$ cat src/rtl/game_screen_sequencer_pkg.sv
// game_seq_pkg: shared types and constants for the game screen sequencer.
//   state_e         : FSM state encoding (also exported on the debug port)
//   FRAMES_PER_SEC  : gameplay frames per countdown second
//   LFSR_SEED/TAPS  : snitch scheduler Galois LFSR configuration
//   SNITCH_MIN_GAP  : minimum frames between snitch windows
package game_seq_pkg;

  typedef enum logic [2:0] {
    S_LOGO    = 3'd0,
    S_READY   = 3'd1,
    S_PLAY    = 3'd2,
    S_TIMESUP = 3'd3,
    S_BOARD   = 3'd4
  } state_e;

  localparam int unsigned FRAMES_PER_SEC = 60;
  localparam logic [15:0] LFSR_SEED      = 16'hACE1;
  localparam logic [15:0] LFSR_TAPS      = 16'hB400;
  localparam int unsigned SNITCH_MIN_GAP = 120;

  function automatic logic is_onehot4(input logic [3:0] v);
    return (v != 4'b0000) && ((v & (v - 4'd1)) == 4'b0000);
  endfunction

  // Right-shifting Galois LFSR step.
  function automatic logic [15:0] lfsr_next(input logic [15:0] v);
    return {1'b0, v[15:1]} ^ (v[0] ? LFSR_TAPS : 16'h0000);
  endfunction

endpackage

$ cat src/rtl/game_screen_sequencer_snitch.sv
// snitch_scheduler: randomised snitch power-up window during gameplay.
//   clk_i, rst_ni     : pixel clock, async active-low reset
//   frame_tick_i      : one pulse per frame
//   play_i            : gameplay state in effect from the next clock
//   snitch_caught_i   : one-cycle catch pulse, closes an open window
//   snitch_powerup_o  : window active
// Only built when SNITCH_POWERUP_EN is defined.
module snitch_scheduler
  import game_seq_pkg::*;
#(
  parameter int unsigned SNITCH_FRAMES = 300
) (
  input  logic clk_i,
  input  logic rst_ni,
  input  logic frame_tick_i,
  input  logic play_i,
  input  logic snitch_caught_i,
  output logic snitch_powerup_o
);

  localparam logic [11:0] WIN_W = 12'(SNITCH_FRAMES);

  logic [15:0] lfsr_q, lfsr_d;
  logic        play_prev_q;
  logic [8:0]  gap_q, gap_d;
  logic        win_q, win_d;
  logic [11:0] wcnt_q, wcnt_d;
  logic [8:0]  gap_load;

  always_comb begin
    lfsr_d   = lfsr_next(lfsr_q);
    gap_load = 9'(SNITCH_MIN_GAP) + {1'b0, lfsr_q[7:0]};
    gap_d    = gap_q;
    win_d    = win_q;
    wcnt_d   = wcnt_q;
    // play_i is the next-state view, so the window closes on the same
    // edge that play_active falls and the entry tick is not counted.
    if (!play_i) begin
      win_d = 1'b0;
    end else if (!play_prev_q) begin
      gap_d = gap_load;
      win_d = 1'b0;
    end else if (win_q) begin
      if (snitch_caught_i) begin
        win_d = 1'b0;
        gap_d = gap_load;
      end else if (frame_tick_i) begin
        if (wcnt_q <= 12'd1) begin
          win_d = 1'b0;
          gap_d = gap_load;
        end else begin
          wcnt_d = wcnt_q - 12'd1;
        end
      end
    end else if (frame_tick_i) begin
      if (gap_q <= 9'd1) begin
        win_d  = 1'b1;
        wcnt_d = WIN_W;
      end else begin
        gap_d = gap_q - 9'd1;
      end
    end
  end

  always_ff @(posedge clk_i or negedge rst_ni) begin
    if (!rst_ni) begin
      lfsr_q      <= LFSR_SEED;
      play_prev_q <= 1'b0;
      gap_q       <= '0;
      win_q       <= 1'b0;
      wcnt_q      <= '0;
    end else begin
      lfsr_q      <= lfsr_d;
      play_prev_q <= play_i;
      gap_q       <= gap_d;
      win_q       <= win_d;
      wcnt_q      <= wcnt_d;
    end
  end

  assign snitch_powerup_o = win_q;

endmodule

$ cat src/rtl/game_screen_sequencer.sv
// game_screen_sequencer: frame-synchronous game flow controller.
// Steps logo -> get-ready -> play -> times-up -> leaderboard -> logo,
// changing screens only on frame ticks derived from iVS falling edges.
//   iVGA_CLK, iRST_n    : pixel clock, async active-low reset
//   iVS                 : active-low vertical sync
//   start_btn           : start/skip level (rising edges only)
//   two_player_req      : mode request, latched when leaving logo
//   house1, house2      : one-hot house selects
//   snitch_caught       : catch pulse
//   logo/get_ready/times_up/leaderboard/play_active : screen flags
//   two_player_mode, seconds_left, frame_tick, snitch_powerup, state
// Optional feature macro: SNITCH_POWERUP_EN (snitch window scheduling).
module game_screen_sequencer
  import game_seq_pkg::*;
#(
  parameter int unsigned LOGO_MIN_FRAMES = 60,
  parameter int unsigned READY_FRAMES    = 180,
  parameter int unsigned PLAY_SECONDS    = 60,
  parameter int unsigned TIMESUP_FRAMES  = 120,
  parameter int unsigned BOARD_FRAMES    = 600,
  parameter int unsigned SNITCH_FRAMES   = 300
) (
  input  logic       iVGA_CLK,
  input  logic       iRST_n,
  input  logic       iVS,
  input  logic       start_btn,
  input  logic       two_player_req,
  input  logic [3:0] house1,
  input  logic [3:0] house2,
  input  logic       snitch_caught,
  output logic       logo,
  output logic       get_ready,
  output logic       times_up,
  output logic       leaderboard,
  output logic       play_active,
  output logic       two_player_mode,
  output logic [7:0] seconds_left,
  output logic       frame_tick,
  output logic       snitch_powerup,
  output logic [2:0] state
);

  localparam logic [11:0] LOGO_MIN_W = 12'(LOGO_MIN_FRAMES);
  localparam logic [11:0] READY_W    = 12'(READY_FRAMES);
  localparam logic [11:0] TIMESUP_W  = 12'(TIMESUP_FRAMES);
  localparam logic [11:0] BOARD_W    = 12'(BOARD_FRAMES);
  localparam logic [7:0]  PLAY_W     = 8'(PLAY_SECONDS);
  localparam logic [5:0]  LAST_SUB   = 6'(FRAMES_PER_SEC - 1);

  state_e      state_q, state_d;
  logic        vs_prev_q, ft_q;
  logic        btn_prev_q;
  logic        pend_q, pend_d;
  logic [11:0] fcnt_q, fcnt_d;
  logic [5:0]  sub_q, sub_d;
  logic [7:0]  sec_q, sec_d;
  logic        tpm_q, tpm_d;
  logic        logo_q, ready_q, play_q, tu_q, board_q;
  logic        start_edge, start_now, house_ok;

  always_comb begin
    start_edge = start_btn & ~btn_prev_q;
    // An edge on the tick cycle itself still counts for that tick.
    start_now  = pend_q | (start_edge & ((state_q == S_LOGO) || (state_q == S_BOARD)));
    pend_d     = ft_q ? 1'b0 : start_now;
    house_ok   = is_onehot4(house1) && (!two_player_req || is_onehot4(house2));
    state_d    = state_q;
    fcnt_d     = fcnt_q;
    sub_d      = sub_q;
    sec_d      = sec_q;
    tpm_d      = tpm_q;
    if (ft_q) begin
      fcnt_d = (fcnt_q == 12'hFFF) ? fcnt_q : fcnt_q + 12'd1;
      case (state_q)
        S_LOGO: begin
          if ((fcnt_q >= LOGO_MIN_W) && start_now && house_ok) begin
            state_d = S_READY;
            tpm_d   = two_player_req;
          end
        end
        S_READY: begin
          if (fcnt_q + 12'd1 == READY_W) begin
            state_d = S_PLAY;
            sec_d   = PLAY_W;
            sub_d   = '0;
          end
        end
        S_PLAY: begin
          if (sub_q == LAST_SUB) begin
            sub_d = '0;
            if (sec_q <= 8'd1) begin
              state_d = S_TIMESUP;
              sec_d   = '0;
            end else begin
              sec_d = sec_q - 8'd1;
            end
          end else begin
            sub_d = sub_q + 6'd1;
          end
        end
        S_TIMESUP: begin
          if (fcnt_q + 12'd1 == TIMESUP_W) state_d = S_BOARD;
        end
        S_BOARD: begin
          if ((fcnt_q + 12'd1 == BOARD_W) || start_now) begin
            state_d = S_LOGO;
            tpm_d   = 1'b0;
          end
        end
        default: state_d = S_LOGO;
      endcase
      if (state_d != state_q) fcnt_d = '0;
    end
  end

  always_ff @(posedge iVGA_CLK or negedge iRST_n) begin
    if (!iRST_n) begin
      state_q    <= S_LOGO;
      vs_prev_q  <= 1'b1;
      ft_q       <= 1'b0;
      btn_prev_q <= 1'b0;
      pend_q     <= 1'b0;
      fcnt_q     <= '0;
      sub_q      <= '0;
      sec_q      <= '0;
      tpm_q      <= 1'b0;
      logo_q     <= 1'b1;
      ready_q    <= 1'b0;
      play_q     <= 1'b0;
      tu_q       <= 1'b0;
      board_q    <= 1'b0;
    end else begin
      state_q    <= state_d;
      vs_prev_q  <= iVS;
      ft_q       <= vs_prev_q & ~iVS;
      btn_prev_q <= start_btn;
      pend_q     <= pend_d;
      fcnt_q     <= fcnt_d;
      sub_q      <= sub_d;
      sec_q      <= sec_d;
      tpm_q      <= tpm_d;
      logo_q     <= (state_d == S_LOGO);
      ready_q    <= (state_d == S_READY);
      play_q     <= (state_d == S_PLAY);
      tu_q       <= (state_d == S_TIMESUP);
      board_q    <= (state_d == S_BOARD);
    end
  end

  assign logo            = logo_q;
  assign get_ready       = ready_q;
  assign play_active     = play_q;
  assign times_up        = tu_q;
  assign leaderboard     = board_q;
  assign two_player_mode = tpm_q;
  assign seconds_left    = sec_q;
  assign frame_tick      = ft_q;
  assign state           = state_q;

`ifdef SNITCH_POWERUP_EN
  snitch_scheduler #(
    .SNITCH_FRAMES(SNITCH_FRAMES)
  ) u_snitch (
    .clk_i           (iVGA_CLK),
    .rst_ni          (iRST_n),
    .frame_tick_i    (ft_q),
    .play_i          (state_d == S_PLAY),
    .snitch_caught_i (snitch_caught),
    .snitch_powerup_o(snitch_powerup)
  );
`else
  logic unused_snitch;
  assign unused_snitch  = snitch_caught | (SNITCH_FRAMES == 0);
  assign snitch_powerup = 1'b0;
`endif

endmodule

$ cat config.mk
export PLATFORM = ihp-sg13g2
export DESIGN_NAME = game_screen_sequencer
export DESIGN_NICKNAME = d
export VERILOG_FILES = /design/src/rtl/game_screen_sequencer_pkg.sv /design/src/rtl/game_screen_sequencer_snitch.sv /design/src/rtl/game_screen_sequencer.sv
export SDC_FILE = /design/constraint.sdc
export NUM_CORES = 1
export LEC_CHECK = 0
export ABC_AREA = 1
export ABC_CLOCK_PERIOD_IN_PS = 1800
export BUFFER_PORTS_ARGS = -buffer_cell sg13g2_buf_2
export CAP_MARGIN = 20
export CELL_PAD_IN_SITES_DETAIL_PLACEMENT = 2
export CELL_PAD_IN_SITES_GLOBAL_PLACEMENT = 2
export CORE_UTILIZATION = 33
export DETAILED_ROUTE_END_ITERATION = 8
export GPL_ROUTABILITY_DRIVEN = 0
export PLACE_DENSITY = 0.84
export SLEW_MARGIN = 0
export SYNTH_ARGS = -nofsm -noshare
export SYNTH_HDL_FRONTEND = slang
export SYNTH_SLANG_ARGS = --single-unit
$ cat constraint.sdc
create_clock -name iVGA_CLK -period 1.8 [get_ports iVGA_CLK]
set_input_delay 0.36 -clock iVGA_CLK [delete_from_list [all_inputs] [get_ports iVGA_CLK]]
set_output_delay 0.36 -clock iVGA_CLK [all_outputs]
set_load 0.03 [all_outputs]
Word-level counts from Yosys, hierarchy flattened
Index checks and enable logic that the tools add are counted.
{"block": "classes", "n_addsub": 5, "shifts": 0, "div": 0, "n_mux": 22, "order_cmp": 2, "n_bitwise": 8, "reduce_logical": 21, "eq_ne": 19, "multipliers": 0}
{"cell": "2-to-1 mux 12 bit", "count": 2}
{"cell": "2-to-1 mux 3 bit", "count": 8}
{"cell": "2-to-1 mux 8 bit", "count": 3}
{"cell": "one-hot mux 8 bit (2 select lines)", "count": 1}
{"cell": "one-hot mux 3 bit (5 select lines)", "count": 1}
{"cell": "adder 12 x 1 -> 12 bit, second input constant", "count": 1}
{"cell": "equality test 12 x 10 -> 1 bit, second input constant", "count": 1}
{"cell": "equality test 12 bit, second input constant", "count": 1}
{"cell": "equality test 12 x 7 -> 1 bit, second input constant", "count": 1}
{"cell": "equality test 12 x 8 -> 1 bit, second input constant", "count": 1}
{"cell": "equality test 3 x 2 -> 1 bit, second input constant", "count": 4}
{"cell": ">= comparator 12 x 6 -> 1 bit, second input constant", "count": 1}
{"cell": "2-to-1 mux 6 bit", "count": 2}
{"cell": "one-hot mux 6 bit (2 select lines)", "count": 1}
{"cell": "AND 4 bit", "count": 2}
{"cell": "<= comparator 8 x 1 -> 1 bit, second input constant", "count": 1}
{"cell": "zero test 4 bit", "count": 2}
{"cell": "AND reduction 4 bit", "count": 2}
{"cell": "nonzero test 4 bit", "count": 2}
{"cell": "subtractor 4 x 1 -> 4 bit, second input constant", "count": 2}
{"cell": "subtractor 8 x 1 -> 8 bit, second input constant", "count": 1}
{"cell": "adder 6 x 1 -> 6 bit, second input constant", "count": 1}
{"cell": "equality test 3 x 1 -> 1 bit, second input constant", "count": 2}
{"cell": "equality test 3 bit, second input constant", "count": 2}
{"cell": "other kinds (16)", "count": 32}
{"block": "word_totals", "latch_bits": 0, "ff_bits": 39, "wordCells": 91, "rom_bits": 0, "ram_bits": 0, "mem_count": 0}

Longest topological paths before layout
Gate-level depths: netlist of the first run.
{"block": "depth", "depth_word": 13, "depth_mapped": 14, "mapped_depth_nobuf": 14}

Worst setup path before layout of the first run
OpenSTA, ideal clock, no wires.
{"block": "synth_path", "kind": "reg2reg", "start": "reg fcnt_q[2]", "end": "reg sec_q[1], in the netlist seconds_left[1]", "required_ns": 1.676, "setup_time_ns": 0.124, "t_arrival_ns": 1.583, "stages_incl_launch_ff": 11, "path_buffers": 0, "slack_ns": 0.093, "path_cell_list": "dfrbpq_1 nand3_1 nor2_2 nand4_1 xnor2_1 nor2_2 nand4_1 nand2_1 nand2_2 nor2_2 mux2_2"}
{"block": "synth_between", "elab_chain_cells": 4}
{"element": "start, declared", "line_no": "game_screen_sequencer.sv:54", "source": "logic [11:0] fcnt_q, fcnt_d;"}
{"element": "start signal, assigned", "line_no": "game_screen_sequencer.sv:138", "source": "fcnt_q <= fcnt_d;"}
{"element": "adder 12 x 1 -> 12 bit", "line_no": "game_screen_sequencer.sv:82", "source": "if (fcnt_q + 12'd1 == READY_W) begin"}
{"element": "equality test 12 x 8 -> 1 bit", "line_no": "game_screen_sequencer.sv:82"}
{"element": "inequality test 2 bit (no line)"}
{"element": "AND reduction 4 bit (no line)"}
{"element": "end signal, assigned", "line_no": "game_screen_sequencer.sv:125", "source": "sec_q <= '0;"}
{"element": "end signal, assigned", "line_no": "game_screen_sequencer.sv:140", "source": "sec_q <= sec_d;"}
{"element": "end, declared", "line_no": "game_screen_sequencer.sv:56", "source": "logic [7:0] sec_q, sec_d;"}
Every way passes these cells.
A chain may end at the register's enable or synchronous reset.

Worst setup path in the final report of the first run
{"block": "layout_path", "start": "reg fcnt_q[2]", "end": "reg logo_q, in the netlist logo"}
{"block": "layout_between", "elab_chain_cells": 8, "word_cells_on_any_way": 16, "cone_classes": "add/sub (1); order compare (1); eq/ne (3); mux (7); reduce/logical (4)"}
{"element": "adder 12 x 1 -> 12 bit / >= comparator 12 x 6 -> 1 bit (equally long branches)"}
{"element": "equality test 12 x 10 -> 1 bit / logical AND 1 bit (equally long branches)", "line_no": "game_screen_sequencer.sv:105, game_screen_sequencer.sv:76"}
{"element": "logical OR 1 bit / logical AND 1 bit (equally long branches)", "line_no": "game_screen_sequencer.sv:105, game_screen_sequencer.sv:76"}
{"element": "2-to-1 mux 3 bit, on equally long branches", "line_no": "game_screen_sequencer.sv:105, game_screen_sequencer.sv:76"}
{"element": "one-hot mux 3 bit (5 select lines) *", "line_no": "game_screen_sequencer.sv:74", "source": "case (state_q)"}
{"element": "2-to-1 mux 3 bit * (2 in series)", "line_no": "game_screen_sequencer.sv:72", "source": "if (ft_q) begin"}
{"element": "zero test 3 bit *", "line_no": "game_screen_sequencer.sv:142", "source": "logo_q <= (state_d == S_LOGO);"}
{"element": "end signal, assigned", "line_no": "game_screen_sequencer.sv:142"}
{"element": "end, declared", "line_no": "game_screen_sequencer.sv:58", "source": "logic logo_q, ready_q, play_q, tu_q, board_q;"}
Every way passes the cells marked *; elsewhere a longest branch is shown, timed or not. The select of a mux whose other input is x is not followed.

==> impl_metrics.prom, run 1 <==
# TYPE chip_impl_metric gauge
chip_impl_info{name="status",value="finished with violations"} 1
chip_impl_info{name="failed_checks",value="negative setup slack"} 1
chip_impl_metric{name="worstRegToRegCells",unit=""} 15
chip_impl_metric{name="hold-path-cell-count",unit=""} 1
chip_impl_metric{name="netlist.area_leader.share",unit=""} 0.4716
chip_impl_metric{name="critical-path-max-stage-delay",unit="ns"} 0.21
chip_impl_info{name="layout_commonest_cell",value="buf_1"} 1
chip_impl_metric{name="drive_above_1_share",unit=""} 0.2544
chip_impl_info{name="worst_hold_startpoint",value="start_btn"} 1
chip_impl_metric{name="filler_cell_count",unit=""} 790
chip_impl_metric{name="powerDensity",unit="mW/mm2"} 494.2
chip_impl_info{name="cts_tree",value="done"} 1
chip_impl_info{name="critical_path.cell_chain",value="nand3_1 -> nor2_2 -> buf_1 -> buf_1 -> nand3_1 -> buf_2 -> xnor2_1 -> nor2_1 -> nand3_1 -> buf_4 -> o21ai_1 -> nand4_1 -> nand2_2 -> buf_1 -> nand3_1"} 1
chip_impl_metric{name="detail_route.first_pass.iterations",unit=""} 4
chip_impl_info{name="most_frequent_cell_on_critical_path",value="nand3_1"} 1
chip_impl_metric{name="swShare",unit=""} 0.3007
chip_impl_metric{name="finalHoldWorstSlack",unit="ns"} 0.2240
chip_impl_metric{name="net-switching-power",unit="uW"} 783.4
chip_impl_metric{name="n_tap_cell",unit=""} 0
chip_impl_metric{name="transition_time_at_the_pin_with_the_least_slew_margin",unit="ns"} 0.3693
chip_impl_metric{name="place.detailed.instances",unit=""} 355
chip_impl_metric{name="finalNetCount",unit=""} 416
chip_impl_metric{name="design.core.area",unit="mm2"} 0.01168
chip_impl_metric{name="final_max_slew_viols",unit=""} 0
chip_impl_metric{name="fanout_violations",unit=""} 0
chip_impl_metric{name="biggest_fanout_along_the_worst_timing_path",unit=""} 5
chip_impl_info{name="worstHoldEndpoint",value="btn_prev_q$_DFF_PN0_"} 1
chip_impl_info{name="synth_top_cell_by_area",value="dfrbpq_1"} 1
chip_impl_metric{name="drt-initial-drc-count",unit=""} 193
chip_impl_info{name="r2r_end",value="logo$_DFF_PN1_"} 1
chip_impl_info{name="regToRegStartpoint",value="fcnt_q[2]$_DFFE_PN0P_"} 1
chip_impl_info{name="critPathKind",value="flip-flop to flip-flop"} 1
chip_impl_metric{name="number_of_endpoints_with_negative_hold_slack_in_the_final_report",unit=""} 0
chip_impl_metric{name="ant_nets",unit=""} 0
chip_impl_info{name="rsz_0062_raised_after_global_routing",value="yes"} 1
chip_impl_metric{name="seq_power_share",unit=""} 0.555
chip_impl_metric{name="ios",unit=""} 33
chip_impl_metric{name="intPower",unit="uW"} 1821
chip_impl_metric{name="fp.dieW",unit="um"} 145.8
chip_impl_metric{name="vias_per_cell",unit=""} 6.252
chip_impl_metric{name="cts.sink_count",unit=""} 39
chip_impl_metric{name="timing.critical_path.arrival",unit="ns"} 2.13
chip_impl_metric{name="clk_transition_reported_paths",unit="ns"} 0.05
chip_impl_metric{name="htree_num_levels",unit=""} 3
chip_impl_metric{name="combPwrFrac",unit=""} 0.287
chip_impl_metric{name="wp_data_required",unit="ns"} 1.90
chip_impl_metric{name="initial_antenna_violation_count",unit=""} 0
chip_impl_metric{name="post-route-worst-setup-slack",unit="ns"} -0.2284
chip_impl_metric{name="fmax",unit="MHz"} 493.0
chip_impl_info{name="critical_path.endpoint_type",value="flip-flop"} 1
chip_impl_metric{name="cts_made_buffers",unit=""} 9
chip_impl_metric{name="first_global_vias",unit=""} 2407
chip_impl_metric{name="yosysWarnings",unit=""} 1
chip_impl_metric{name="via_count",unit=""} 2507
chip_impl_info{name="critPathLaunchType",value="flip-flop"} 1
chip_impl_metric{name="routedWlPerCell",unit="um"} 31.46
chip_impl_metric{name="antenna_diode_instance_count",unit=""} 0
chip_impl_metric{name="globalRoute.totalOverflow",unit=""} 0
chip_impl_metric{name="synthesis.nets",unit=""} 303
chip_impl_info{name="mostFrequentLayoutCells",value="buf_1, inv_1, buf_2"} 1
chip_impl_metric{name="max-cap-violations",unit=""} 0
chip_impl_metric{name="power_leakage",unit="uW"} 0.4210
chip_impl_metric{name="fin_crit_sh",unit=""} 1.127
chip_impl_metric{name="rows",unit=""} 28
chip_impl_metric{name="power_frac_clock",unit=""} 0.158
chip_impl_info{name="hp-class",value="primary input to flip-flop"} 1
chip_impl_metric{name="layout_min_cycle_time",unit="ns"} 2.028
chip_impl_metric{name="wirelength",unit="mm"} 12.62
chip_impl_metric{name="drcViolationCount",unit=""} 0
chip_impl_metric{name="synth-seq-cells",unit=""} 39
chip_impl_metric{name="syn_avg_cell_area",unit="um2"} 14.02
chip_impl_metric{name="netlist_instances",unit=""} 289
chip_impl_metric{name="reg2reg_setup_slack",unit="ns"} -0.23
chip_impl_metric{name="die_ht",unit="um"} 145.8
chip_impl_metric{name="syn-cell-area",unit="mm2"} 0.004052
chip_impl_metric{name="post_place_worst_slack",unit="ns"} -0.03686
chip_impl_metric{name="count_of_buffers_inserted_at_the_top_level_ports",unit=""} 30
chip_impl_metric{name="ctsLongestPathBuffers",unit=""} 2
chip_impl_metric{name="hpwl",unit="mm"} 6.991
chip_impl_info{name="cts_root_buf",value="buf_4"} 1
chip_impl_metric{name="clock_skew",unit="ns"} 0.009509
chip_impl_metric{name="layoutNonFillerInstCount",unit=""} 401
chip_impl_metric{name="cts_hold_buf",unit=""} 0
chip_impl_metric{name="ir_worst_vdd",unit="mV"} 6.680
chip_impl_metric{name="fin_setup_tns",unit="ns"} -4.286
chip_impl_metric{name="synth-seq-area-share",unit=""} 0.4716
chip_impl_metric{name="final-setup-viol-count",unit=""} 33
chip_impl_metric{name="worst_skew_pair.late_latency",unit="ns"} 0.24
chip_impl_metric{name="grt_start_max_net_pins",unit=""} 9
chip_impl_metric{name="grt.total_usage",unit=""} 0.06702
chip_impl_metric{name="die_area",unit="mm2"} 0.02126
chip_impl_info{name="synth_area_leaders",value="dfrbpq_1, nand2_1, nor2_1, inv_1, a21oi_1"} 1
chip_impl_metric{name="yosys.cell_types.count",unit=""} 23
chip_impl_metric{name="initial_core_util",unit=""} 0.3467
chip_impl_metric{name="areaGrowthSynthToFinish",unit="%"} 30.09
chip_impl_metric{name="wire_length_of_the_first_global_routing_pass",unit="mm"} 15.97
chip_impl_info{name="cp_slowest_cell",value="dfrbpq_1"} 1
chip_impl_metric{name="slew_headroom",unit=""} 0.8527
chip_impl_metric{name="finish.utilization",unit=""} 0.4511
cell type report:
type                            instances  area [um2]  share of cell area
Timing Repair Buffer                  106       950.7              0.1804
Clock buffer                            9       130.6             0.02478
Tie cell                                1       7.258            0.001377
Inverter                               45       259.5             0.04923
Clock inverter                          1       5.443            0.001033
Sequential cell                        39        1916              0.3635
Multi-Input combinational cell        200        2001              0.3797
cell usage after synthesis:
library cell,n
tielo,1
xnor2_1,9
buf_1,2
nor2_1,36
inv_1,44
xor2_1,6
nor3_1,21
mux2_2,2
nand3b_1,4
nor2b_1,6
inv_2,1
nand4_1,10
nor4_1,6
o21ai_1,11
a21oi_1,22
buf_8,2
nand3_1,15
nand2b_1,2
or2_1,1
nand2_1,44
dfrbpq_1,39
nand2_2,2
nor2_2,3
per-layer routing:
layer / track usage / up-vias / wire (um)
Metal2: 0.1900 / 1222 / 7438
Metal3: 0.08904 / 84 / 4439
Metal5: 0 / - / 0
Metal4: 0.001948 / 0 / 738
Metal1: - / 1201 / -
power by group through the flow:
stage | combinational [uW] | sequential [uW] | clock [uW]
6_report | 748 | 1450 | 411
5_1_grt | 816 | 1460 | 452
4_1_cts | 620 | 1440 | 402
3_5_place_dp | 603 | 1450 | 0
3_3_place_gp | 582 | 1450 | 0
2_1_floorplan | 300 | 1520 | 0
cells by family after synthesis:
logic type / share of synthesized area
AND/OR/NAND/NOR: 0.3130
buffers and inverters: 0.07613
flip-flops: 0.4716
AO/OA/AOI/OAI: 0.07389
XOR/XNOR: 0.05374
multiplexers: 0.009852
other: 0.001791
stage by stage:
stage	instance area, um2	power [uW]
final	5271	2605
after CTS	4868	2461
after global placement	4576	2028
after global routing	5271	2727
after floorplan	4052	1821
after detailed placement	4576	2055
critical path, delay by kind of cell, from the launching register on:
kind                      cells  cell delay [ns]
AOI/OAI and AO/OA             1             0.11
xor gates and xnor gates      1             0.11
buffers and inverters         5             0.51
DFF                           1             0.21
and+or+nand+nor               8             0.93
worst max-delay path by stage:
stage                                             end  cells past startpoint  slack (ns)                   from
after floorplan           seconds_left[1]$_DFFE_PN0P_                     10        0.09  fcnt_q[2]$_DFFE_PN0P_
after global placement    seconds_left[5]$_DFFE_PN0P_                     14        0.03  fcnt_q[1]$_DFFE_PN0P_
after detailed placement  seconds_left[5]$_DFFE_PN0P_                     14       -0.04  fcnt_q[1]$_DFFE_PN0P_
after CTS                          times_up$_DFF_PN0_                     14      0.0004  fcnt_q[5]$_DFFE_PN0P_
after global routing                   logo$_DFF_PN1_                     15       -0.38  fcnt_q[2]$_DFFE_PN0P_
final                                  logo$_DFF_PN1_                     15       -0.23  fcnt_q[2]$_DFFE_PN0P_
state kept, by name, summed over array words and instances (netlist names), 3 cells and up:
signal	flops
fcnt_q	12
seconds_left	8
sub_q	6
state	3
timing repair:
item                                    in CTS  in global routing
pin swaps                                    6                 15
setup buffers                               17                 21
gates resized for setup                      6                 48
endpoints found under the setup margin      16                 34
No activity file was read; power rests on OpenSTA's default activity.
==> run 2, diff against run 1 <==
--- a/config.mk
+++ b/config.mk
@@ -6,15 +6,15 @@
 export NUM_CORES = 1
 export LEC_CHECK = 0
 export ABC_AREA = 1
-export ABC_CLOCK_PERIOD_IN_PS = 1800
+export ABC_CLOCK_PERIOD_IN_PS = 2200
 export BUFFER_PORTS_ARGS = -buffer_cell sg13g2_buf_2
 export CAP_MARGIN = 20
 export CELL_PAD_IN_SITES_DETAIL_PLACEMENT = 2
 export CELL_PAD_IN_SITES_GLOBAL_PLACEMENT = 2
-export CORE_UTILIZATION = 33
+export CORE_UTILIZATION = 36
 export DETAILED_ROUTE_END_ITERATION = 8
 export GPL_ROUTABILITY_DRIVEN = 0
-export PLACE_DENSITY = 0.84
+export PLACE_DENSITY = 0.87
 export SLEW_MARGIN = 0
 export SYNTH_ARGS = -nofsm -noshare
 export SYNTH_HDL_FRONTEND = slang
==> constraint.sdc (replaced) <==
create_clock -name iVGA_CLK -period 2.2 [get_ports iVGA_CLK]
set_input_delay 0.44 -clock iVGA_CLK [delete_from_list [all_inputs] [get_ports iVGA_CLK]]
set_output_delay 0.44 -clock iVGA_CLK [all_outputs]
set_load 0.03 [all_outputs]
==> run 2 against run 1 <==
  * Combinational power shrank 39%
  * Worst hold slack gained 0.0070 ns
  * Flip-flop and latch count is the same
  * Final cell count shrank 11%
  * The flow now finishes without violations
  * Fmax shrank 6.3%
  * Clock skew shrank 0.00095 ns
  * Register-to-register slack gained 0.26 ns
  * Total power shrank 24%
  * Cell area shrank 12%
  * Critical path depth grew 6
==> impl_metrics.prom, run 2 (same netlist as run 1, synthesis figures left out) <==
# TYPE chip_impl_metric gauge
chip_impl_metric{name="finalNetCount",unit=""} 372
chip_impl_metric{name="powerDensity",unit="mW/mm2"} 425.3
chip_impl_metric{name="layout_min_cycle_time",unit="ns"} 2.166
chip_impl_metric{name="intPower",unit="uW"} 1426
chip_impl_metric{name="max-cap-violations",unit=""} 0
chip_impl_metric{name="final_max_slew_viols",unit=""} 0
chip_impl_metric{name="initial_antenna_violation_count",unit=""} 0
chip_impl_metric{name="net-switching-power",unit="uW"} 544.9
chip_impl_metric{name="layoutNonFillerInstCount",unit=""} 357
chip_impl_metric{name="wirelength",unit="mm"} 9.764
chip_impl_metric{name="count_of_buffers_inserted_at_the_top_level_ports",unit=""} 30
chip_impl_metric{name="drive_above_1_share",unit=""} 0.1401
chip_impl_metric{name="critical-path-max-stage-delay",unit="ns"} 0.26
chip_impl_metric{name="slew_headroom",unit=""} 0.8453
chip_impl_metric{name="rows",unit=""} 27
chip_impl_metric{name="drt-initial-drc-count",unit=""} 132
chip_impl_info{name="critPathKind",value="flip-flop to flip-flop"} 1
chip_impl_metric{name="swShare",unit=""} 0.2763
chip_impl_metric{name="ant_nets",unit=""} 0
chip_impl_metric{name="ir_worst_vdd",unit="mV"} 3.392
chip_impl_info{name="hp-class",value="flip-flop to flip-flop"} 1
chip_impl_metric{name="fanout_violations",unit=""} 0
chip_impl_metric{name="grt.total_usage",unit=""} 0.06364
chip_impl_metric{name="fp.dieW",unit="um"} 141.1
chip_impl_metric{name="routedWlPerCell",unit="um"} 27.35
chip_impl_metric{name="antenna_diode_instance_count",unit=""} 0
chip_impl_metric{name="filler_cell_count",unit=""} 767
chip_impl_metric{name="finalInstanceArea",unit="mm2"} 0.004636
chip_impl_metric{name="cts.sink_count",unit=""} 39
chip_impl_metric{name="drcViolationCount",unit=""} 0
chip_impl_metric{name="hpwl",unit="mm"} 6.847
chip_impl_metric{name="grt_start_max_net_pins",unit=""} 9
chip_impl_info{name="critPathLaunchType",value="flip-flop"} 1
chip_impl_metric{name="seq_power_share",unit=""} 0.606
chip_impl_metric{name="worst_skew_pair.late_latency",unit="ns"} 0.23
chip_impl_metric{name="biggest_fanout_along_the_worst_timing_path",unit=""} 6
chip_impl_metric{name="power_frac_clock",unit=""} 0.162
chip_impl_metric{name="timing.critical_path.arrival",unit="ns"} 2.28
chip_impl_metric{name="detailed_place.area",unit="mm2"} 0.004367
chip_impl_metric{name="ios",unit=""} 33
chip_impl_metric{name="transition_time_at_the_pin_with_the_least_slew_margin",unit="ns"} 0.3878
chip_impl_metric{name="clock_skew",unit="ns"} 0.008557
chip_impl_metric{name="finish.utilization",unit=""} 0.4301
chip_impl_metric{name="fmax",unit="MHz"} 461.8
chip_impl_metric{name="finalHoldWorstSlack",unit="ns"} 0.2310
chip_impl_metric{name="ctsLongestPathBuffers",unit=""} 2
chip_impl_metric{name="number_of_endpoints_with_negative_hold_slack_in_the_final_report",unit=""} 0
chip_impl_metric{name="first_global_vias",unit=""} 2258
chip_impl_metric{name="combPwrFrac",unit=""} 0.233
chip_impl_info{name="cts_tree",value="done"} 1
chip_impl_metric{name="die_ht",unit="um"} 141.1
chip_impl_metric{name="largest_register_ff_count",unit=""} 12
chip_impl_info{name="critical_path.endpoint_type",value="flip-flop"} 1
chip_impl_metric{name="final-setup-viol-count",unit=""} 0
chip_impl_metric{name="vias_per_cell",unit=""} 6.090
chip_impl_info{name="cts_root_buf",value="buf_4"} 1
chip_impl_metric{name="htree_num_levels",unit=""} 3
chip_impl_info{name="layout_commonest_cell",value="inv_1"} 1
chip_impl_metric{name="place.detailed.instances",unit=""} 329
chip_impl_info{name="mostFrequentLayoutCells",value="inv_1, nand2_1, dfrbpq_1"} 1
chip_impl_metric{name="power_leakage",unit="uW"} 0.3870
chip_impl_metric{name="wire_length_of_the_first_global_routing_pass",unit="mm"} 14.36
chip_impl_info{name="largest-register",value="fcnt_q"} 1
chip_impl_metric{name="globalRoute.totalOverflow",unit=""} 0
chip_impl_info{name="cp_slowest_cell",value="dfrbpq_1"} 1
chip_impl_info{name="most_frequent_cell_on_critical_path",value="buf_1"} 1
chip_impl_metric{name="detail_route.first_pass.iterations",unit=""} 4
chip_impl_info{name="critical_path.cell_chain",value="nand3_1 -> nor2_2 -> buf_1 -> buf_1 -> buf_1 -> buf_1 -> buf_1 -> buf_1 -> buf_1 -> buf_1 -> buf_1 -> buf_1 -> buf_1 -> buf_1 -> buf_1 -> buf_1 -> buf_1 -> buf_1 -> xnor2_1 -> nand4_1 -> nand2_1"} 1
chip_impl_metric{name="via_count",unit=""} 2174
chip_impl_info{name="status",value="completed"} 1
chip_impl_metric{name="n_tap_cell",unit=""} 0
chip_impl_metric{name="die_area",unit="mm2"} 0.01991
chip_impl_metric{name="initial_core_util",unit=""} 0.3759
chip_impl_metric{name="areaGrowthSynthToFinish",unit="%"} 14.42
chip_impl_metric{name="cts_made_buffers",unit=""} 9
chip_impl_metric{name="clk_transition_reported_paths",unit="ns"} 0.05
chip_impl_metric{name="wp_data_required",unit="ns"} 2.32
chip_impl_metric{name="fin_setup_tns",unit="ns"} 0
chip_impl_metric{name="design.core.area",unit="mm2"} 0.01078
chip_impl_metric{name="fin_crit_sh",unit=""} 0.9844
## run 2: path summary, 6_finish.rpt
check	start	to	slack, ns	cells past startpoint
max	fcnt_q[3]$_DFFE_PN0P_	fcnt_q[6]$_DFFE_PN0P_	0.03	21
min	vs_prev_q$_DFF_PN1_	frame_tick$_DFF_PN0_	0.23	1
max reg2reg	fcnt_q[3]$_DFFE_PN0P_	fcnt_q[6]$_DFFE_PN0P_	0.03	21
min reg2reg	vs_prev_q$_DFF_PN1_	frame_tick$_DFF_PN0_	0.23	1
max in group asynchronous	iRST_n	leaderboard$_DFF_PN0_	1.18	3
min in group asynchronous	iRST_n	fcnt_q[3]$_DFFE_PN0P_	0.43	1
## run 2: through the flow
step / power (uW) / setup slack [ns]
floorplan: 1490 / 0.4933
global placement: 1634 / 0.3201
detailed placement: 1659 / 0.2234
CTS: 1975 / 0.1981
global route: 2067 / -0.1713
finish: 1972 / 0.03437
## run 2: critical path: cells and delay by family (launching register included)
family | cells | cell delay [ns]
flip-flops | 1 | 0.26
AND/OR/NAND/NOR | 4 | 0.56
buffers and inverters | 16 | 1.12
XOR/XNOR | 1 | 0.10
## run 2: layout make-up
cell class	count	area, um2	area share
multi-input cells	200	1825	0.3937
repair buffers	62	509.8	0.1100
clock buffers	9	130.6	0.02818
clock inverters	1	5.443	0.001174
flip-flops and latches	39	1911	0.4121
tie cells	1	7.258	0.001566
inverters	45	246.8	0.05323
## run 2: power groups by stage
stage	logic (uW)	registers [uW]	clock network (uW)
after floorplan	246	1240	0
after global placement	434	1200	0
after detailed placement	455	1200	0
after CTS	460	1190	322
after global routing	510	1210	351
final	459	1190	319
## run 2: per-layer routing
layer	part of all wire	vias up	track usage	wire [um]
Metal2	0.57	1022	0.1688	5577
Metal1	-	1111	-	-
Metal3	0.40	39	0.09452	3954
Metal4	0.023	2	0	221
Metal5	0.0010	-	0	10
## run 2: timing repair
action,CTS,global route
setup buffers,0,18
hold endpoints to repair,0,0
gates resized for setup,0,0
setup endpoints to repair,0,6
hold buffers,0,0
==> run 3, diff against run 2 <==
--- a/config.mk
+++ b/config.mk
@@ -14,7 +14,9 @@
 export CORE_UTILIZATION = 36
 export DETAILED_ROUTE_END_ITERATION = 8
 export GPL_ROUTABILITY_DRIVEN = 0
+export MAX_ROUTING_LAYER = Metal4
 export PLACE_DENSITY = 0.87
+export SKIP_LAST_GASP = 1
 export SLEW_MARGIN = 0
 export SYNTH_ARGS = -nofsm -noshare
 export SYNTH_HDL_FRONTEND = slang
==> run 3 against run 2 <==
  * Critical path depth did not move
  * Fmax fell by 0.24%
  * Clock skew grew 0.0017 ns
  * Clock power barely moved
  * Sequential share of layout area unchanged
  * Highest routed layer is now Metal4
  * Cell area unchanged
  * First-iteration DRC count is 9.1% higher
  * Setup slack got worse by 0.0052 ns
  * Core utilization did not move
  * Total power about the same
  * Register-to-register slack hardly changed
  * Routed wire length decreased by 0.92%
==> impl_metrics.prom, run 3 (same netlist as run 1, synthesis figures left out) <==
# TYPE chip_impl_metric gauge
chip_impl_metric{name="detailed_place.area",unit="mm2"} 0.004367
chip_impl_metric{name="grt_start_max_net_pins",unit=""} 9
chip_impl_metric{name="critPathBufInv",unit=""} 16
chip_impl_info{name="r2r_end",value="fcnt_q[6]$_DFFE_PN0P_"} 1
chip_impl_metric{name="layoutNonFillerInstCount",unit=""} 357
chip_impl_metric{name="powerDensity",unit="mW/mm2"} 425.3
chip_impl_metric{name="biggest_fanout_along_the_worst_timing_path",unit=""} 6
chip_impl_metric{name="final-setup-viol-count",unit=""} 0
chip_impl_metric{name="drive_above_1_share",unit=""} 0.1401
chip_impl_metric{name="hpwl",unit="mm"} 6.847
chip_impl_metric{name="ant_nets",unit=""} 0
chip_impl_metric{name="detailroute.wirelength.metal4",unit="um"} 216
chip_impl_metric{name="wp_data_required",unit="ns"} 2.32
chip_impl_metric{name="place.detailed.instances",unit=""} 329
chip_impl_metric{name="worst_skew_pair.late_latency",unit="ns"} 0.23
chip_impl_metric{name="power_leakage",unit="uW"} 0.3870
chip_impl_info{name="worstHoldEndpoint",value="frame_tick$_DFF_PN0_"} 1
chip_impl_metric{name="worstRegToRegCells",unit=""} 21
chip_impl_metric{name="final_max_slew_viols",unit=""} 0
chip_impl_info{name="status",value="completed"} 1
chip_impl_info{name="regToRegStartpoint",value="fcnt_q[3]$_DFFE_PN0P_"} 1
chip_impl_metric{name="fmax",unit="MHz"} 460.7
chip_impl_metric{name="timing.critical_path.arrival",unit="ns"} 2.29
chip_impl_metric{name="hold-path-cell-count",unit=""} 1
chip_impl_metric{name="via_count",unit=""} 2146
chip_impl_metric{name="ios",unit=""} 33
chip_impl_metric{name="antenna_diode_instance_count",unit=""} 0
chip_impl_metric{name="cts_made_buffers",unit=""} 9
chip_impl_metric{name="clk_transition_reported_paths",unit="ns"} 0.05
chip_impl_info{name="largest-register",value="fcnt_q"} 1
chip_impl_metric{name="reg2reg_setup_slack",unit="ns"} 0.03
chip_impl_metric{name="drcViolationCount",unit=""} 0
chip_impl_metric{name="cts.sink_count",unit=""} 39
chip_impl_metric{name="finalInstanceArea",unit="mm2"} 0.004636
chip_impl_metric{name="die_ht",unit="um"} 141.1
chip_impl_info{name="worst_hold_startpoint",value="vs_prev_q$_DFF_PN1_"} 1
chip_impl_metric{name="design.core.area",unit="mm2"} 0.01078
chip_impl_info{name="cp_slowest_cell",value="dfrbpq_1"} 1
chip_impl_info{name="critPathLaunchType",value="flip-flop"} 1
chip_impl_metric{name="die_area",unit="mm2"} 0.01991
chip_impl_info{name="cts_root_buf",value="buf_4"} 1
chip_impl_metric{name="cts_hold_buf",unit=""} 0
chip_impl_info{name="critical_path.cell_chain",value="nand3_1 -> nor2_2 -> buf_1 -> buf_1 -> buf_1 -> buf_1 -> buf_1 -> buf_1 -> buf_1 -> buf_1 -> buf_1 -> buf_1 -> buf_1 -> buf_1 -> buf_1 -> buf_1 -> buf_1 -> buf_1 -> xnor2_1 -> nand4_1 -> nand2_1"} 1
chip_impl_metric{name="metal2Wirelength",unit="mm"} 5.554
chip_impl_info{name="most_frequent_cell_on_critical_path",value="buf_1"} 1
chip_impl_metric{name="metal3_usage",unit=""} 0.09416
chip_impl_metric{name="cts_resized",unit=""} 0
chip_impl_info{name="layout_commonest_cell",value="inv_1"} 1
chip_impl_metric{name="count_of_buffers_inserted_at_the_top_level_ports",unit=""} 30
chip_impl_metric{name="fp.dieW",unit="um"} 141.1
chip_impl_metric{name="postCtsSetupBuffers",unit=""} 0
chip_impl_metric{name="fin_setup_tns",unit="ns"} 0
chip_impl_metric{name="globalRoute.totalOverflow",unit=""} 0
chip_impl_metric{name="metal3WireLength",unit="mm"} 3.903
chip_impl_info{name="globalRoute.busiestLayer",value="Metal2"} 1
chip_impl_metric{name="initial_core_util",unit=""} 0.3759
chip_impl_metric{name="rows",unit=""} 27
chip_impl_metric{name="fin_crit_sh",unit=""} 0.9867
chip_impl_info{name="critical_path.endpoint_type",value="flip-flop"} 1
chip_impl_metric{name="htree_num_levels",unit=""} 3
chip_impl_info{name="cts_tree",value="done"} 1
chip_impl_metric{name="slew_headroom",unit=""} 0.8468
chip_impl_metric{name="clock_skew",unit="ns"} 0.01027
chip_impl_metric{name="number_of_endpoints_with_negative_hold_slack_in_the_final_report",unit=""} 0
chip_impl_metric{name="wirelength",unit="mm"} 9.674
chip_impl_metric{name="areaGrowthSynthToFinish",unit="%"} 14.42
chip_impl_metric{name="groute.layer.metal2.usage",unit=""} 0.1695
chip_impl_info{name="cpLargestDelayFamily",value="buffers and inverters"} 1
chip_impl_metric{name="ir_worst_vdd",unit="mV"} 3.447
chip_impl_info{name="hp-class",value="flip-flop to flip-flop"} 1
chip_impl_metric{name="transition_time_at_the_pin_with_the_least_slew_margin",unit="ns"} 0.3841
chip_impl_metric{name="gr-usage-metal4",unit=""} 0
chip_impl_metric{name="layout_min_cycle_time",unit="ns"} 2.171
chip_impl_info{name="mostFrequentLayoutCells",value="inv_1, nand2_1, dfrbpq_1"} 1
chip_impl_info{name="critPathKind",value="flip-flop to flip-flop"} 1
chip_impl_metric{name="n_tap_cell",unit=""} 0
chip_impl_metric{name="detail_route.first_pass.iterations",unit=""} 4
chip_impl_metric{name="vias_per_cell",unit=""} 6.011
chip_impl_metric{name="max-cap-violations",unit=""} 0
chip_impl_metric{name="ctsLongestPathBuffers",unit=""} 2
chip_impl_metric{name="routedWlPerCell",unit="um"} 27.10
chip_impl_metric{name="initial_antenna_violation_count",unit=""} 0
chip_impl_metric{name="grt.total_usage",unit=""} 0.08848
chip_impl_metric{name="largest_register_ff_count",unit=""} 12
chip_impl_metric{name="finalPower",unit="uW"} 1972
chip_impl_metric{name="fanout_violations",unit=""} 0
chip_impl_metric{name="first_global_vias",unit=""} 2277
chip_impl_metric{name="finalNetCount",unit=""} 372
chip_impl_metric{name="wire_length_of_the_first_global_routing_pass",unit="mm"} 14.41
chip_impl_metric{name="drt-initial-drc-count",unit=""} 144
chip_impl_metric{name="critical-path-max-stage-delay",unit="ns"} 0.26
## run 3: worst max path at each step
stage | slack, ns | start | cells after the start | endpoint
2_1_floorplan | 0.49 | fcnt_q[2]$_DFFE_PN0P_ | 10 | seconds_left[1]$_DFFE_PN0P_
3_3_place_gp | 0.32 | fcnt_q[2]$_DFFE_PN0P_ | 12 | seconds_left[2]$_DFFE_PN0P_
3_5_place_dp | 0.22 | fcnt_q[2]$_DFFE_PN0P_ | 12 | seconds_left[3]$_DFFE_PN0P_
4_1_cts | 0.20 | fcnt_q[2]$_DFFE_PN0P_ | 13 | fcnt_q[8]$_DFFE_PN0P_
5_1_grt | -0.17 | fcnt_q[3]$_DFFE_PN0P_ | 21 | fcnt_q[6]$_DFFE_PN0P_
6_report | 0.03 | fcnt_q[3]$_DFFE_PN0P_ | 21 | fcnt_q[6]$_DFFE_PN0P_
## run 3: metrics by stage
step / hold slack [ns] / utilization / setup slack, ns
floorplan: 0.2139 / - / 0.4933
global placement: 0.2211 / 0.4052 / 0.3201
detailed placement: 0.2254 / 0.4052 / 0.2234
CTS: 0.2361 / 0.4178 / 0.1981
global route: 0.2582 / 0.4301 / -0.1675
finish: 0.2320 / 0.4301 / 0.02920
## run 3: layer usage
layer / vias up / share of wire
Metal3: 31 / 0.40
Metal1: 1114 / -
Metal5: - / 0
Metal2: 1001 / 0.57
Metal4: 0 / 0.022
## run 3: cell type report
type | count | area [um2]
Clock buffer | 9 | 130.6
Clock inverter | 1 | 5.443
Fill cell | 767 | 6142
Inverter | 45 | 246.8
Multi-Input combinational cell | 200 | 1825
Sequential cell | 39 | 1911
Tie cell | 1 | 7.258
Timing Repair Buffer | 62 | 509.8
## run 3: worst register-to-register path: cells and delay by family (launching register included)
kind,cells,stage delay (ns)
and+or+nand+nor,4,0.57
xor gates and xnor gates,1,0.10
DFF,1,0.26
buffers and inverters,16,1.13
## run 3: power breakdown
| group | internal [uW] | switching (uW) | total [uW] |
|---|---|---|---|
| logic | 159 | 298 | 458 |
| registers | 1120 | 78.8 | 1190 |
| clock network | 151 | 168 | 319 |
